File: src/rtl/wb_pattern_pkg.sv
// Shared types and constants for the Wishbone pattern master and its LFSR.
package wb_pattern_pkg;

  typedef enum logic [2:0] {
    ST_IDLE,
    ST_WR,
    ST_WR_GAP,
    ST_RD,
    ST_RD_GAP,
    ST_DONE
  } state_e;

  // Feedback taps 32,22,2,1 expressed as bit positions 31,21,1,0.
  localparam logic [31:0] LFSR_TAPS = 32'h8020_0003;
  localparam logic [3:0]  SEL_ALL   = 4'hF;
  localparam int          ERR_CNT_W = 16;

  function automatic logic [31:0] lfsr_next(input logic [31:0] q);
    return {q[30:0], ^(q & LFSR_TAPS)};
  endfunction

endpackage

File: src/rtl/wb_pattern_master_lfsr.sv
// 32-bit Fibonacci LFSR; the same instance replays the sequence for write and read phases.
module wb_lfsr32
  import wb_pattern_pkg::*;
(
  input  logic        clk,
  input  logic        rst,
  input  logic        load,
  input  logic [31:0] seed,
  input  logic        step,
  output logic [31:0] q
);

  // NOTE: state registers use non-blocking assignments so every flop samples pre-edge values.
  always_ff @(posedge clk) begin
    if (rst || load) begin
      q <= seed;
    end else if (step) begin
      q <= lfsr_next(q);
    end
  end

endmodule

File: src/rtl/wb_pattern_master.sv
// Wishbone classic master: writes NUM_WORDS LFSR words, reads them back and
// reports failures (mismatch, err_i, or timeout).
module wb_pattern_master
  import wb_pattern_pkg::*;
#(
  parameter int unsigned           ADDR_WIDTH = 32,
  parameter int unsigned           DATA_WIDTH = 32,
  parameter logic [ADDR_WIDTH-1:0] BASE_ADDR  = '0,
  parameter int unsigned           NUM_WORDS  = 256,
  parameter logic [31:0]           SEED       = 32'hACE1_2468,
  parameter int unsigned           TIMEOUT    = 255
) (
  input  logic                  clk,
  input  logic                  rst,
  input  logic                  start,
  output logic [ADDR_WIDTH-1:0] adr_o,
  output logic [DATA_WIDTH-1:0] dat_o,
  input  logic [DATA_WIDTH-1:0] dat_i,
  output logic                  we_o,
  output logic [3:0]            sel_o,
  output logic                  cyc_o,
  output logic                  stb_o,
  input  logic                  ack_i,
  input  logic                  err_i,
  output logic                  busy,
  output logic                  done,
  output logic                  pass,
  output logic [ERR_CNT_W-1:0]  err_count,
  output logic [ADDR_WIDTH-1:0] first_err_addr
);

  localparam int TMO_W = $clog2(TIMEOUT + 1);
  localparam int IDX_W = 16;

  state_e                  r_state, w_state_nxt;
  logic [IDX_W-1:0]        r_idx, w_entry_idx;
  logic [TMO_W-1:0]        r_tmo;
  logic [ADDR_WIDTH-1:0]   r_adr, r_first;
  logic [DATA_WIDTH-1:0]   r_dat;
  logic                    r_we, r_cyc, r_busy, r_done, r_pass;
  logic [3:0]              r_sel;
  logic [ERR_CNT_W-1:0]    r_err_cnt, w_err_inc;
  logic [31:0]             w_lfsr_q;
  logic                    w_ack, w_err, w_tmo, w_complete, w_last;
  logic                    w_start_acc, w_enter, w_fail, w_lfsr_load;

  // Slave responses only count while our own cycle is open.
  assign w_ack       = r_cyc & ack_i;
  assign w_err       = r_cyc & err_i;
  assign w_tmo       = r_cyc & (r_tmo == TMO_W'(TIMEOUT - 1));
  assign w_complete  = w_ack | w_err | w_tmo;
  assign w_last      = (r_idx == IDX_W'(NUM_WORDS - 1));
  assign w_start_acc = start & ((r_state == ST_IDLE) | (r_state == ST_DONE));
  assign w_lfsr_load = w_start_acc | ((r_state == ST_WR) & w_complete & w_last);
  assign w_err_inc   = (r_err_cnt == '1) ? r_err_cnt : r_err_cnt + 1'b1;

  wb_lfsr32 u_lfsr (
    .clk  (clk),
    .rst  (rst),
    .load (w_lfsr_load),
    .seed (SEED),
    .step (w_complete),
    .q    (w_lfsr_q)
  );

  always_ff @(posedge clk) begin
    if (rst) r_state <= ST_IDLE;
    else     r_state <= w_state_nxt;
  end

  // NOTE: every output of this block gets a default first, so no path can infer a latch.
  always_comb begin
    w_state_nxt = r_state;
    w_enter     = 1'b0;
    w_fail      = 1'b0;
    w_entry_idx = r_idx;
    unique case (r_state)
      ST_IDLE, ST_DONE: begin
        if (start) begin
          w_state_nxt = ST_WR;
          w_enter     = 1'b1;
          w_entry_idx = '0;
        end
      end
      ST_WR: begin
        if (w_complete) begin
          w_fail      = ~w_ack;
          w_state_nxt = w_last ? ST_RD_GAP : ST_WR_GAP;
        end
      end
      ST_WR_GAP: begin
        w_state_nxt = ST_WR;
        w_enter     = 1'b1;
      end
      ST_RD: begin
        if (w_complete) begin
          w_fail      = w_ack ? (dat_i != w_lfsr_q) : 1'b1;
          w_state_nxt = w_last ? ST_DONE : ST_RD_GAP;
        end
      end
      ST_RD_GAP: begin
        w_state_nxt = ST_RD;
        w_enter     = 1'b1;
      end
      default: w_state_nxt = ST_IDLE;
    endcase
  end

  always_ff @(posedge clk) begin
    if (rst) begin
      r_idx     <= '0;
      r_tmo     <= '0;
      r_adr     <= '0;
      r_dat     <= '0;
      r_we      <= 1'b0;
      r_sel     <= '0;
      r_cyc     <= 1'b0;
      r_busy    <= 1'b0;
      r_done    <= 1'b0;
      r_pass    <= 1'b0;
      r_err_cnt <= '0;
      r_first   <= '0;
    end else begin
      if (w_enter) begin
        r_cyc <= 1'b1;
        r_sel <= SEL_ALL;
        r_we  <= (w_state_nxt == ST_WR);
        r_adr <= BASE_ADDR + (ADDR_WIDTH'(w_entry_idx) << 2);
        r_tmo <= '0;
        // On a fresh start the LFSR is reloaded this same edge, so take SEED directly.
        if (w_state_nxt == ST_WR) r_dat <= w_start_acc ? SEED : w_lfsr_q;
      end else if (r_cyc) begin
        if (w_complete) begin
          r_cyc <= 1'b0;
          r_sel <= '0;
          r_we  <= 1'b0;
        end else begin
          r_tmo <= r_tmo + 1'b1;
        end
      end

      if (w_start_acc) begin
        r_idx     <= '0;
        r_busy    <= 1'b1;
        r_done    <= 1'b0;
        r_pass    <= 1'b0;
        r_err_cnt <= '0;
        r_first   <= '0;
      end

      if (w_complete) r_idx <= w_last ? '0 : r_idx + 1'b1;

      if (w_fail) begin
        if (r_err_cnt == '0) r_first <= r_adr;
        r_err_cnt <= w_err_inc;
      end

      if ((r_state == ST_RD) && (w_state_nxt == ST_DONE)) begin
        r_busy <= 1'b0;
        r_done <= 1'b1;
        r_pass <= (r_err_cnt == '0) & ~w_fail;
      end
    end
  end

  assign adr_o          = r_adr;
  assign dat_o          = r_dat;
  assign we_o           = r_we;
  assign sel_o          = r_sel;
  assign cyc_o          = r_cyc;
  assign stb_o          = r_cyc;
  assign busy           = r_busy;
  assign done           = r_done;
  assign pass           = r_pass;
  assign err_count      = r_err_cnt;
  assign first_err_addr = r_first;

endmodule

File: config.mk
export PLATFORM = asap7
export DESIGN_NAME = wb_pattern_master
export DESIGN_NICKNAME = d
export VERILOG_FILES = /design/src/rtl/wb_pattern_pkg.sv /design/src/rtl/wb_pattern_master_lfsr.sv /design/src/rtl/wb_pattern_master.sv
export SDC_FILE = /design/constraint.sdc
export NUM_CORES = 1
export LEC_CHECK = 0
export BUFFER_PORTS_ARGS = -buffer_cell BUFx2_ASAP7_75t_R
export CAP_MARGIN = 20
export CELL_PAD_IN_SITES_DETAIL_PLACEMENT = 2
export CELL_PAD_IN_SITES_GLOBAL_PLACEMENT = 2
export CORE_ASPECT_RATIO = 2
export CORE_MARGIN = 0.75
export CORE_UTILIZATION = 40
export CORNER = TC
export CTS_BUF_LIST = BUFx2_ASAP7_75t_R BUFx4_ASAP7_75t_R BUFx8_ASAP7_75t_R
export CTS_CLUSTER_DIAMETER = 8
export DETAILED_ROUTE_END_ITERATION = 8
export GPL_ROUTABILITY_DRIVEN = 0
export PLACE_DENSITY_LB_ADDON = 0.1
export SETUP_SLACK_MARGIN = 40.0
export SYNTH_ARGS = -nofsm -noshare
export SYNTH_HDL_FRONTEND = slang
export SYNTH_SLANG_ARGS = --single-unit
File: constraint.sdc
# times in ps, capacitances in fF
create_clock -name clk -period 970 [get_ports clk]
set_input_delay 48.5 -clock clk [delete_from_list [all_inputs] [get_ports clk]]
set_output_delay 48.5 -clock clk [all_outputs]
set_load 1 [all_outputs]
==> results of run 1 <==
-- path summary, 6_finish.rpt --
path,start,endpoint,slack (ps),depth (start not counted)
setup / recovery,r_tmo[2],r_idx[10],516,8
hold / removal,rst,r_state[0],8,2
setup reg to reg,r_tmo[2],r_idx[10],516,8
hold reg to reg,r_idx[2],adr_o[4],55,1
-- flip-flops by register name, indices dropped and copies added, names as in the netlist --
register        count
we_o                1
pass                1
busy                1
sel_o               1
r_state             3
cyc_o               1
done                1
adr_o              16
first_err_addr     32
r_idx              16
u_lfsr.q           32
err_count          16
dat_o              32
r_tmo               8
-- metrics by stage --
stage / instances / utilization [%]
global route: 1176 / 45.7
CTS: 1175 / 45.7
global placement: 1143 / 44.1
detailed placement: 1143 / 44.1
floorplan: 896 / -
finish: 1176 / 45.7
-- cell usage after synthesis, drive strengths merged (5+ instances only) --
master / n
AO21: 44
XNOR2: 5
AND3: 37
INV: 156
AND4: 20
AO32: 18
OR4: 13
NAND2: 57
AOI21: 14
OR2: 12
OA21: 10
AND2: 47
OAI21: 25
DFFHQN: 161
AO221: 14
OA211: 29
OAI22: 11
NOR2: 12
OR3: 64
BUF: 73
XOR2: 34
AO22: 11
-- cell type report --
type / count / share of cell area [%]
well taps: 174 / 4.01
clock inverters: 12 / 0.818
flip-flops and latches: 161 / 37.1
tie cells: 16 / 0.553
clock buffers: 20 / 2.61
repair buffers: 147 / 8.58
multi-input cells: 490 / 40.9
inverters: 156 / 5.39
-- kinds of logic after synthesis --
family                 share of synthesized area, %
AO/OA/AOI/OAI                                  18.9
XOR/XNOR                                       5.62
buffers and inverters                          11.3
flip-flops                                     42.2
other                                        0.0393
AND/OR/NAND/NOR                                22.0
-- metal layers --
layer	GRT usage [%]	vias to the layer above
M1	-	3113
M4	2.99	87
M5	3.25	0
M2	18.1	4333
M6	0	0
M3	24.1	314
M7	0	-
-- power by group through the flow --
stage	Sequential, W	Combinational, W	Clock [W]
after floorplan	0.000212	0.0000368	0
after global placement	0.000213	0.0000428	0
after detailed placement	0.000213	0.0000430	0
after CTS	0.000206	0.0000432	0.000151
after global routing	0.000206	0.0000455	0.000156
final	0.000206	0.0000430	0.000148
-- cells in the final DEF, fill, tap and decap left out, types with 16 or more instances in the layout --
cell        n
BUFx2     144
AO21x1     41
OR3x1      64
AO32x1     17
AND4x1     19
TIELOx1    16
BUFx8      18
AND3x1     37
DFFHQNx1  161
AND2x2     47
OAI21x1    25
NAND2x1    57
XOR2x2     34
INVx1     156
OA211x2    29
==> metrics.yaml, run 1 <==
hold_violations: 0
p_per_area_mw_per_mm2: 3140
cp-end-kind: "flop"
grt_pass1_wl_mm: 4.19
seq_area_frac_synth_pct: 42.2
wl_per_cell_um: 2.33
crit_required_ps: 1032
p_int_w: 0.000292
slowest_stage: "NAND2x1"
drt_iter0_drc: 155
holdBufCountCts: 0
fin_hold_ws_ps: 8.06
fin_tns_setup_ps: 0
cpPeakStageDelay_ps: 84
finalCritPeriodShare_pct: 46.8
gr-total-overflow: 0
die_h_um: 25.1
cts_made_buffers: 17
htree_levels: 4
root_buffer: "BUFx8"
cp_cell_sequence: "OR4x1 > OR5x2 > AO21x1 > BUFx3 > NAND2x1 > AND3x1 > XNOR2x2 > AND2x2"
rsz0062_at_grt: "no"
clkSinkCount: 161
first_global_vias: 7887
switching_share_pct: 26.6
nets: 1026
grt_usage_pct: 10.1
avgSynthCellArea_sq_um: 0.126
ir_worst_vdd_mv: 1.07
setup_viol: 0
path_class: "flop to flop"
top_layer: "M5"
yosysTopAreaCell: "DFFHQNx1"
pin_count: 159
hpwl_mm: 2.03
p_comb_share_pct: 10.8
dr_total_vias: 7847
slew_violations: 0
synth_area_sq_um: 111
tightest_slew_ps: 205
multi_input_area_sq_um: 51.8
die-area_sq_um: 334
finClkSkew_ps: 7.18
io_buffers: 142
vias_per_cell: 6.67
synth_area_leaders: "DFFHQNx1 (42%), INVx1 (6.1%), OR3x1 (5.0%)"
num_rows: 87
drc: 0
clock_path_buffers: 2
leakage_nw: 116
power_w: 0.000398
tritoncts: "done"
n_fill_cell: 1857
synthArstFlopShare_pct: 0
start_kind: "flop"
fmax_mhz: 2200
power_frac_seq_pct: 51.9
yosys_register_bits: 161
synthToLayoutAreaGrowth_pct: 13.6
m4_length_um: 149
placed_area_sq_um: 122
insertion_delay_ps: 68
crit_arrival_ps: 516
p_switching_w: 0.000106
syn_inst: 881
wl_m2_um: 958
grt_start_max_net_pins: 63
ant_nets: 0
ctsResizeCount: 0
crit_family: "simple AND/OR/NAND/NOR gates"
cap_violations: 0
drive_above_1_share_pct: 32.8
hp-class: "input port to flop"
fin_area_sq_um: 126
clkPwrFrac_pct: 37.3
yosysUniqueCellTypes: 38
synth.top_cell.area_share_pct: 42.2
critPathMaxFanout: 41
ys.flop_type: "DFFHQNx1"
dieWidth_um: 13.3
max_slew_margin_pct: 35.9
start_util_pct: 40.3
setup_ws_ps: 516
status: "completed"
critPathBufInv: 1
seq_area_sq_um: 46.9
n_antenna_cell: 0
drt-total-wl_mm: 2.74
wl_m3_mm: 1.56
postCtsSetupRepairBufs: 0
core_area_sq_um: 277
min_period_ps: 454
yosys_warnings: 1
clk_pin_slew_ps: 18
firstDrtPassIters: 4
place_ws_ps: 532
Power figures use the tool's default switching activity.
==> run 2, diff against run 1 <==
--- a/config.mk
+++ b/config.mk
@@ -5,13 +5,14 @@
 export SDC_FILE = /design/constraint.sdc
 export NUM_CORES = 1
 export LEC_CHECK = 0
+export ABC_AREA = 1
 export BUFFER_PORTS_ARGS = -buffer_cell BUFx2_ASAP7_75t_R
 export CAP_MARGIN = 20
 export CELL_PAD_IN_SITES_DETAIL_PLACEMENT = 2
 export CELL_PAD_IN_SITES_GLOBAL_PLACEMENT = 2
 export CORE_ASPECT_RATIO = 2
 export CORE_MARGIN = 0.75
-export CORE_UTILIZATION = 40
+export CORE_UTILIZATION = 37
 export CORNER = TC
 export CTS_BUF_LIST = BUFx2_ASAP7_75t_R BUFx4_ASAP7_75t_R BUFx8_ASAP7_75t_R
 export CTS_CLUSTER_DIAMETER = 8
==> constraint.sdc (replaced) <==
# times in ps, capacitances in fF
create_clock -name clk -period 460 [get_ports clk]
set_input_delay 23 -clock clk [delete_from_list [all_inputs] [get_ports clk]]
set_output_delay 23 -clock clk [all_outputs]
set_load 1 [all_outputs]
==> run 2 against run 1 <==
- first-iteration DRC count decreased by 10%
- combinational power grew to 3.0 times the previous value
- non-clock buffer count grew 9
- sequential cell count unchanged
- synthesized area is 8.6% higher
- critical path type unchanged
- die area grew 16%
==> metrics.yaml, run 2 <==
syn_inst: 977  # +11%
synthToLayoutAreaGrowth_pct: 14.2
ys.flop_type: "DFFHQNx1"
status: "completed"
ir_worst_vdd_mv: 2.19  # +100%
p_per_area_mw_per_mm2: 6570  # +110%
grt_start_max_net_pins: 57  # -9.5%
synth_area_leaders: "DFFHQNx1 (39%), NAND2x1 (6.8%), INVx1 (6.2%)"
yosysTopAreaCell: "DFFHQNx1"
ctsResizeCount: 0  # unchanged
worst_r2r_path_depth: 10  # +2
p_switching_w: 0.000248  # +130%
yosysMostFrequentCell: "INVx1"
vias_per_cell: 6.16  # -7.7%
leakage_nw: 123  # +6.0%
finClkSkew_ps: 7.28  # +0.110 ps
clkPwrFrac_pct: 36.7  # -0.6 points
critPathBufInv: 2  # +1
yosys_warnings: 1  # unchanged
avgSynthCellArea_sq_um: 0.124  # -2.0%
n_fill_cell: 2127  # +15%
fin_area_sq_um: 138  # +9.1%
holdBufCountCts: 1  # +1
io_buffers: 142  # unchanged
switching_share_pct: 27.4  # +0.76 points
power_w: 0.000906  # +130%
layout.cells.most_common: "INVx1"
hold_violations: 0  # unchanged
clkSinkCount: 161  # unchanged
tightest_slew_ps: 158  # -47.0 ps
synth_area_sq_um: 121  # +8.6%
dieWidth_um: 14.3  # +7.4%
clk_pin_slew_ps: 18  # about the same
clock_path_buffers: 2  # unchanged
firstDrtPassIters: 4  # unchanged
cp_cell_sequence: "OR3x1 > NOR2x1 > NAND2x1 > AOI21x1 > BUFx3 > AND2x2 > INVx1 > AOI21x1 > NAND2x1 > OAI21x1"
drt-total-wl_mm: 2.77  # +1.2%
slowest_stage: "BUFx3"
crit_family: "simple AND/OR/NAND/NOR gates"
n_antenna_cell: 0  # unchanged
drt_iter0_drc: 139  # -10%
power_frac_seq_pct: 48.9  # -3.0 points
path_class: "flop to flop"
worst-path-stages: 10  # +2
rr_endpoint: "pass"
use_m2_pct: 15.7  # -2.4 points
busiest_layer: "M3"
setup_viol: 0  # unchanged
yosys_register_bits: 161  # unchanged
crit_required_ps: 511  # -521 ps
seq_area_frac_synth_pct: 38.8  # -3.4 points
crit_end: "pass"
root_buffer: "BUFx8"
cap_violations: 0  # unchanged
yosysUniqueCellTypes: 33  # -13%
min_period_ps: 372  # -81.9 ps
critPathMaxFanout: 42  # +2.4%
pin_count: 159  # unchanged
rsz0062_at_grt: "no"
synthArstFlopShare_pct: 0  # unchanged
grt_usage_pct: 9.01  # -1.1 points
hp-class: "input port to flop"
fin_tns_setup_ps: 0  # unchanged
placed_area_sq_um: 133  # +9.2%
p_comb_share_pct: 14.4  # +3.6 points
rrSetupSlack_ps: 88  # -428 ps
mostFrequentLayoutCells: "INVx1 (170), DFFHQNx1 (161), BUFx2 (144)"
hpwl_mm: 2.10  # +3.5%
finalCritPeriodShare_pct: 80.8  # +34 points
drc: 0  # unchanged
synth.top_cell.area_share_pct: 38.8  # -3.4 points
core_area_sq_um: 323  # +17%
crit_start: "r_tmo[3]"
insertion_delay_ps: 67  # about the same
htree_levels: 4  # unchanged
ant_nets: 0  # unchanged
die-area_sq_um: 387  # +16%
wl_per_cell_um: 2.14  # -8.3%
crit_arrival_ps: 423  # -93 ps
tritoncts: "done"
grt_pass1_wl_mm: 4.36  # +3.9%
dp_cells: 1265  # +11%
fmax_mhz: 2690  # +22%
cts_made_buffers: 17  # unchanged
postCtsSetupRepairBufs: 0  # unchanged
drive_above_1_share_pct: 31.7  # -1.1 points
num_rows: 94  # +8.0%
cp-end-kind: "flop"
grt_use_m4_pct: 2.29  # -0.70 points
cpPeakStageDelay_ps: 73  # -12 ps
use_m3_pct: 22.3  # -1.7 points
finalNonFillerCells: 1298  # +10%
p_int_w: 0.000658  # +130%
r2r_start: "r_tmo[3]"
synth_common_cells: "INVx1 (171), DFFHQNx1 (161), NAND2x1 (94), NOR2x1 (82), BUFx2 (62)"
start_kind: "flop"
dr_total_vias: 7992  # +1.8%
first_global_vias: 8464  # +7.3%
nets: 1134  # +11%
start_util_pct: 37.4  # -2.9 points
gr-total-overflow: 0  # unchanged
die_h_um: 27.1  # +7.9%
max_slew_margin_pct: 50.6  # +15 points
slew_violations: 0  # unchanged
==> run 2: area by class of cell <==
type / count / area, sq um / share of cell area [%]
flip-flops and latches: 161 / 46.9 / 34.0
multi-input cells: 569 / 60.6 / 43.9
inverters: 176 / 7.79 / 5.64
repair buffers: 156 / 11.8 / 8.55
clock inverters: 10 / 0.933 / 0.676
well taps: 188 / 5.48 / 3.97
tie cells: 16 / 0.700 / 0.507
clock buffers: 22 / 3.75 / 2.71
==> run 2: cell families (layout without fill, tap and decap cells) <==
kind of cell    count (synthesis)  after routing  share of synthesized area (%)
compound gates                178            178                           16.0
xor+xnor                       51             51                           6.76
buf+inv                       246            364                           11.0
flops                         161            161                           38.8
other cells                     1             16                         0.0362
simple gates                  340            340                           27.4
==> run 2: metal layers <==
layer | up-vias | wire [um]
M1 | 3288 | -
M2 | 4369 | 948
M3 | 248 | 1620
M4 | 87 | 125
M5 | 0 | 80
M6 | 0 | 0
M7 | - | 0
==> run 2: worst min path at each step <==
| stage | startpoint | end | slack [ps] | depth (start not counted) |
|---|---|---|---|---|
| floorplan | start | r_state[2] | 40 | 2 |
| global placement | first_err_addr[19] | first_err_addr[19] | 55 | 1 |
| detailed placement | first_err_addr[1] | first_err_addr[1] | 55 | 1 |
| CTS | start | r_state[2] | 3 | 4 |
| global route | start | r_state[2] | 4 | 4 |
| finish | start | r_state[2] | 8 | 4 |
==> run 2: through the flow <==
stage | hold WS, ps | setup WS [ps] | util, %
detailed placement | 55.0 | 86.5 | 41.2
global placement | 54.6 | 88.3 | 41.1
finish | 7.92 | 88.2 | 42.7
floorplan | 40.3 | 138 | -
CTS | 3.09 | 85.5 | 42.7
global route | 4.34 | 67.4 | 42.7
==> run 2: power groups by stage <==
stage / Clock, W / Sequential [W] / Combinational, W
finish: 0.000332 / 0.000443 / 0.000131
global route: 0.000350 / 0.000443 / 0.000139
CTS: 0.000340 / 0.000443 / 0.000133
detailed placement: 0 / 0.000458 / 0.000133
global placement: 0 / 0.000458 / 0.000131
floorplan: 0 / 0.000457 / 0.000107
==> run 2: tightest hold or removal path, cell delays in order <==
cell	delay [ps]
BUFx2	14
BUFx2	19
OA21x2	22
AOI21x1	9
==> run 3, diff against run 2 <==
--- a/config.mk
+++ b/config.mk
@@ -12,7 +12,7 @@
 export CELL_PAD_IN_SITES_GLOBAL_PLACEMENT = 2
 export CORE_ASPECT_RATIO = 2
 export CORE_MARGIN = 0.75
-export CORE_UTILIZATION = 37
+export CORE_UTILIZATION = 34
 export CORNER = TC
 export CTS_BUF_LIST = BUFx2_ASAP7_75t_R BUFx4_ASAP7_75t_R BUFx8_ASAP7_75t_R
 export CTS_CLUSTER_DIAMETER = 8
==> constraint.sdc (replaced) <==
# times in ps, capacitances in fF
create_clock -name clk -period 310 [get_ports clk]
set_input_delay 15.5 -clock clk [delete_from_list [all_inputs] [get_ports clk]]
set_output_delay 15.5 -clock clk [all_outputs]
set_load 1 [all_outputs]
==> run 3 against run 2 <==
- the flow now finishes with violations (setup timing)
- clock skew shrank 2.1 ps
- die area increased by 8.1%
- cell count is 13% higher
- first-iteration DRC count is 10% higher
- setup slack lost 93 ps
- fmax up 18%
- count of clock-buffer cells in the layout shrank 5
- critical path depth rose by 2
- via count is 9.8% higher
- critical path type unchanged
- largest cell class unchanged
==> metrics.yaml, run 3 (same netlist as run 2, synthesis figures left out) <==
status: "complete, but fails checks"
violations: "setup timing"
n_antenna_cell: 0  # unchanged
ant_nets: 0  # unchanged
wl_per_cell_um: 2.19  # +2.6%
hpwl_mm: 2.28  # +8.6%
p_per_area_mw_per_mm2: 8830  # +35%
dieWidth_um: 14.8  # +3.9%
cts_made_buffers: 17  # unchanged
crit_arrival_ps: 365  # -58 ps
drt_iter0_drc: 153  # +10%
die_h_um: 28.2  # +4.1%
setup_viol: 23  # +23
drive_above_1_share_pct: 44.3  # +13 points
power_w: 0.00144  # +59%
crit_required_ps: 360  # -151 ps
hp-start: "rst"
num_rows: 98  # +4.3%
grt_usage_pct: 9.45  # +0.44 points
max_slew_margin_pct: 62.4  # +12 points
wl_m2_mm: 1.05  # +11%
clock_path_buffers: 2  # unchanged
tritoncts: "done"
firstDrtPassIters: 4  # unchanged
ir_worst_vdd_mv: 3.14  # +43%
die-area_sq_um: 418  # +8.1%
r2r_start: "u_lfsr.q[12]"
clk_pin_slew_ps: 19  # about the same
mostFrequentLayoutCells: "INVx1 (162), DFFHQNx1 (161), BUFx2 (144)"
path_class: "flop to flop"
start_kind: "flop"
htree_levels: 4  # unchanged
rr_endpoint: "err_count[5]"
grt_start_max_net_pins: 57  # unchanged
clkSinkCount: 161  # unchanged
layout.cells.most_common: "INVx1"
finClkSkew_ps: 5.14  # -2.14 ps
core_area_sq_um: 351  # +8.7%
start_util_pct: 34.4  # -3.0 points
fin_hold_ws_ps: 12.6  # +4.66 ps
grt_pass1_wl_mm: 4.89  # +12%
nets: 1289  # +14%
root_buffer: "BUFx8"
first_global_vias: 9205  # +8.8%
wl_m3_mm: 1.90  # +18%
drt-total-wl_mm: 3.20  # +15%
slew_violations: 0  # unchanged
leakage_nw: 171  # +39%
rsz0062_at_grt: "yes"
tightest_slew_ps: 120  # -37.6 ps
min_to: "r_tmo[3]"
pin_count: 159  # unchanged
gr-total-overflow: 0  # unchanged
rrSetupSlack_ps: -5  # -93 ps
cp-end-kind: "flop"
critPathMaxFanout: 7  # -83%
cap_violations: 0  # unchanged
vias_per_cell: 6.00  # -2.5%
fmax_mhz: 3170  # +18%
finalCritPeriodShare_pct: 102  # +21 points
synthToLayoutAreaGrowth_pct: 35.1
setup_ws_ps: -5.19  # -93.4 ps
dr_total_vias: 8772  # +9.8%
insertion_delay_ps: 67  # about the same
hp-class: "input port to flop"
min_path_cells: 4  # unchanged
hold_violations: 0  # unchanged
worst_r2r_path_depth: 12  # +2
io_buffers: 142  # unchanged
drc: 0  # unchanged
min_period_ps: 315  # -56.6 ps
m4_length_um: 152  # +22%
==> run 3: power breakdown <==
| part | leakage [nW] | total (W) | internal [W] | switching (W) |
|---|---|---|---|---|
| Combinational | 129 | 0.000301 | 0.000153 | 0.000148 |
| Sequential | 35.5 | 0.000653 | 0.000644 | 0.00000900 |
| Clock | 5.98 | 0.000489 | 0.000217 | 0.000273 |
==> run 3: through the flow <==
step | setup slack (ps) | cells | utilization (%) | setup TNS [ps] | area, sq um
after floorplan | -8.03 | 992 | - | -160 | 123
after global placement | -10.9 | 1367 | 40.9 | -136 | 144
after detailed placement | -13.2 | 1367 | 40.9 | -165 | 144
after CTS | -6.14 | 1452 | 45.8 | -106 | 161
after global routing | -15.5 | 1461 | 46.5 | -591 | 163
final | -5.19 | 1461 | 46.5 | -79.8 | 163
==> run 3: critical path: stages (launching register included) <==
cell and delay [ps]:
DFFHQNx1 61, XNOR2x2 41, NOR2x1 13, NAND2x1 12
NOR2x1 18, NAND2x1 13, OAI21x1 16, AOI21x1 20
BUFx6f 26, AOI21x1 20, BUFx6f 32, NAND2x2 11
AOI21x1 12
==> run 3: how the worst max path moves through the flow <==
stage | endpoint | cells after the start | from | slack [ps]
global placement | err_count[11] | 12 | u_lfsr.q[6] | -11
floorplan | err_count[7] | 10 | err_count[0] | -8
global route | first_err_addr[12] | 12 | u_lfsr.q[6] | -16
finish | err_count[5] | 12 | u_lfsr.q[12] | -5
CTS | err_count[14] | 12 | u_lfsr.q[6] | -6
detailed placement | err_count[13] | 12 | u_lfsr.q[6] | -13
==> run 3: metal layers <==
| layer | vias to the layer above | part of all wire (%) | global-route usage (%) |
|---|---|---|---|
| M6 | 0 | 0 | 0 |
| M7 | - | 0 | 0 |
| M2 | 4827 | 33 | 16.0 |
| M4 | 86 | 4.7 | 2.65 |
| M3 | 269 | 59 | 23.7 |
| M5 | 0 | 2.9 | 2.73 |
| M1 | 3590 | - | - |
==> run 3: timing repair <==
item	in CTS	in global routing
setup endpoints to repair	159	160
hold endpoints to repair	1	0
gates cloned	15	3
resized for setup	149	33
hold buffers	2	0
setup buffers	36	6
pin swaps	63	33
==> run 3: cell type report <==
cell class,count,area [sq um]
Sequential cell,161,46.9
Tie cell,16,0.700
Clock buffer,17,2.97
Fill cell,2307,188
Inverter,176,8.22
Timing Repair Buffer,307,31.7
Tap cell,196,5.72
Multi-Input combinational cell,569,64.1
Timing Repair inverter,4,0.539
Clock inverter,15,2.41
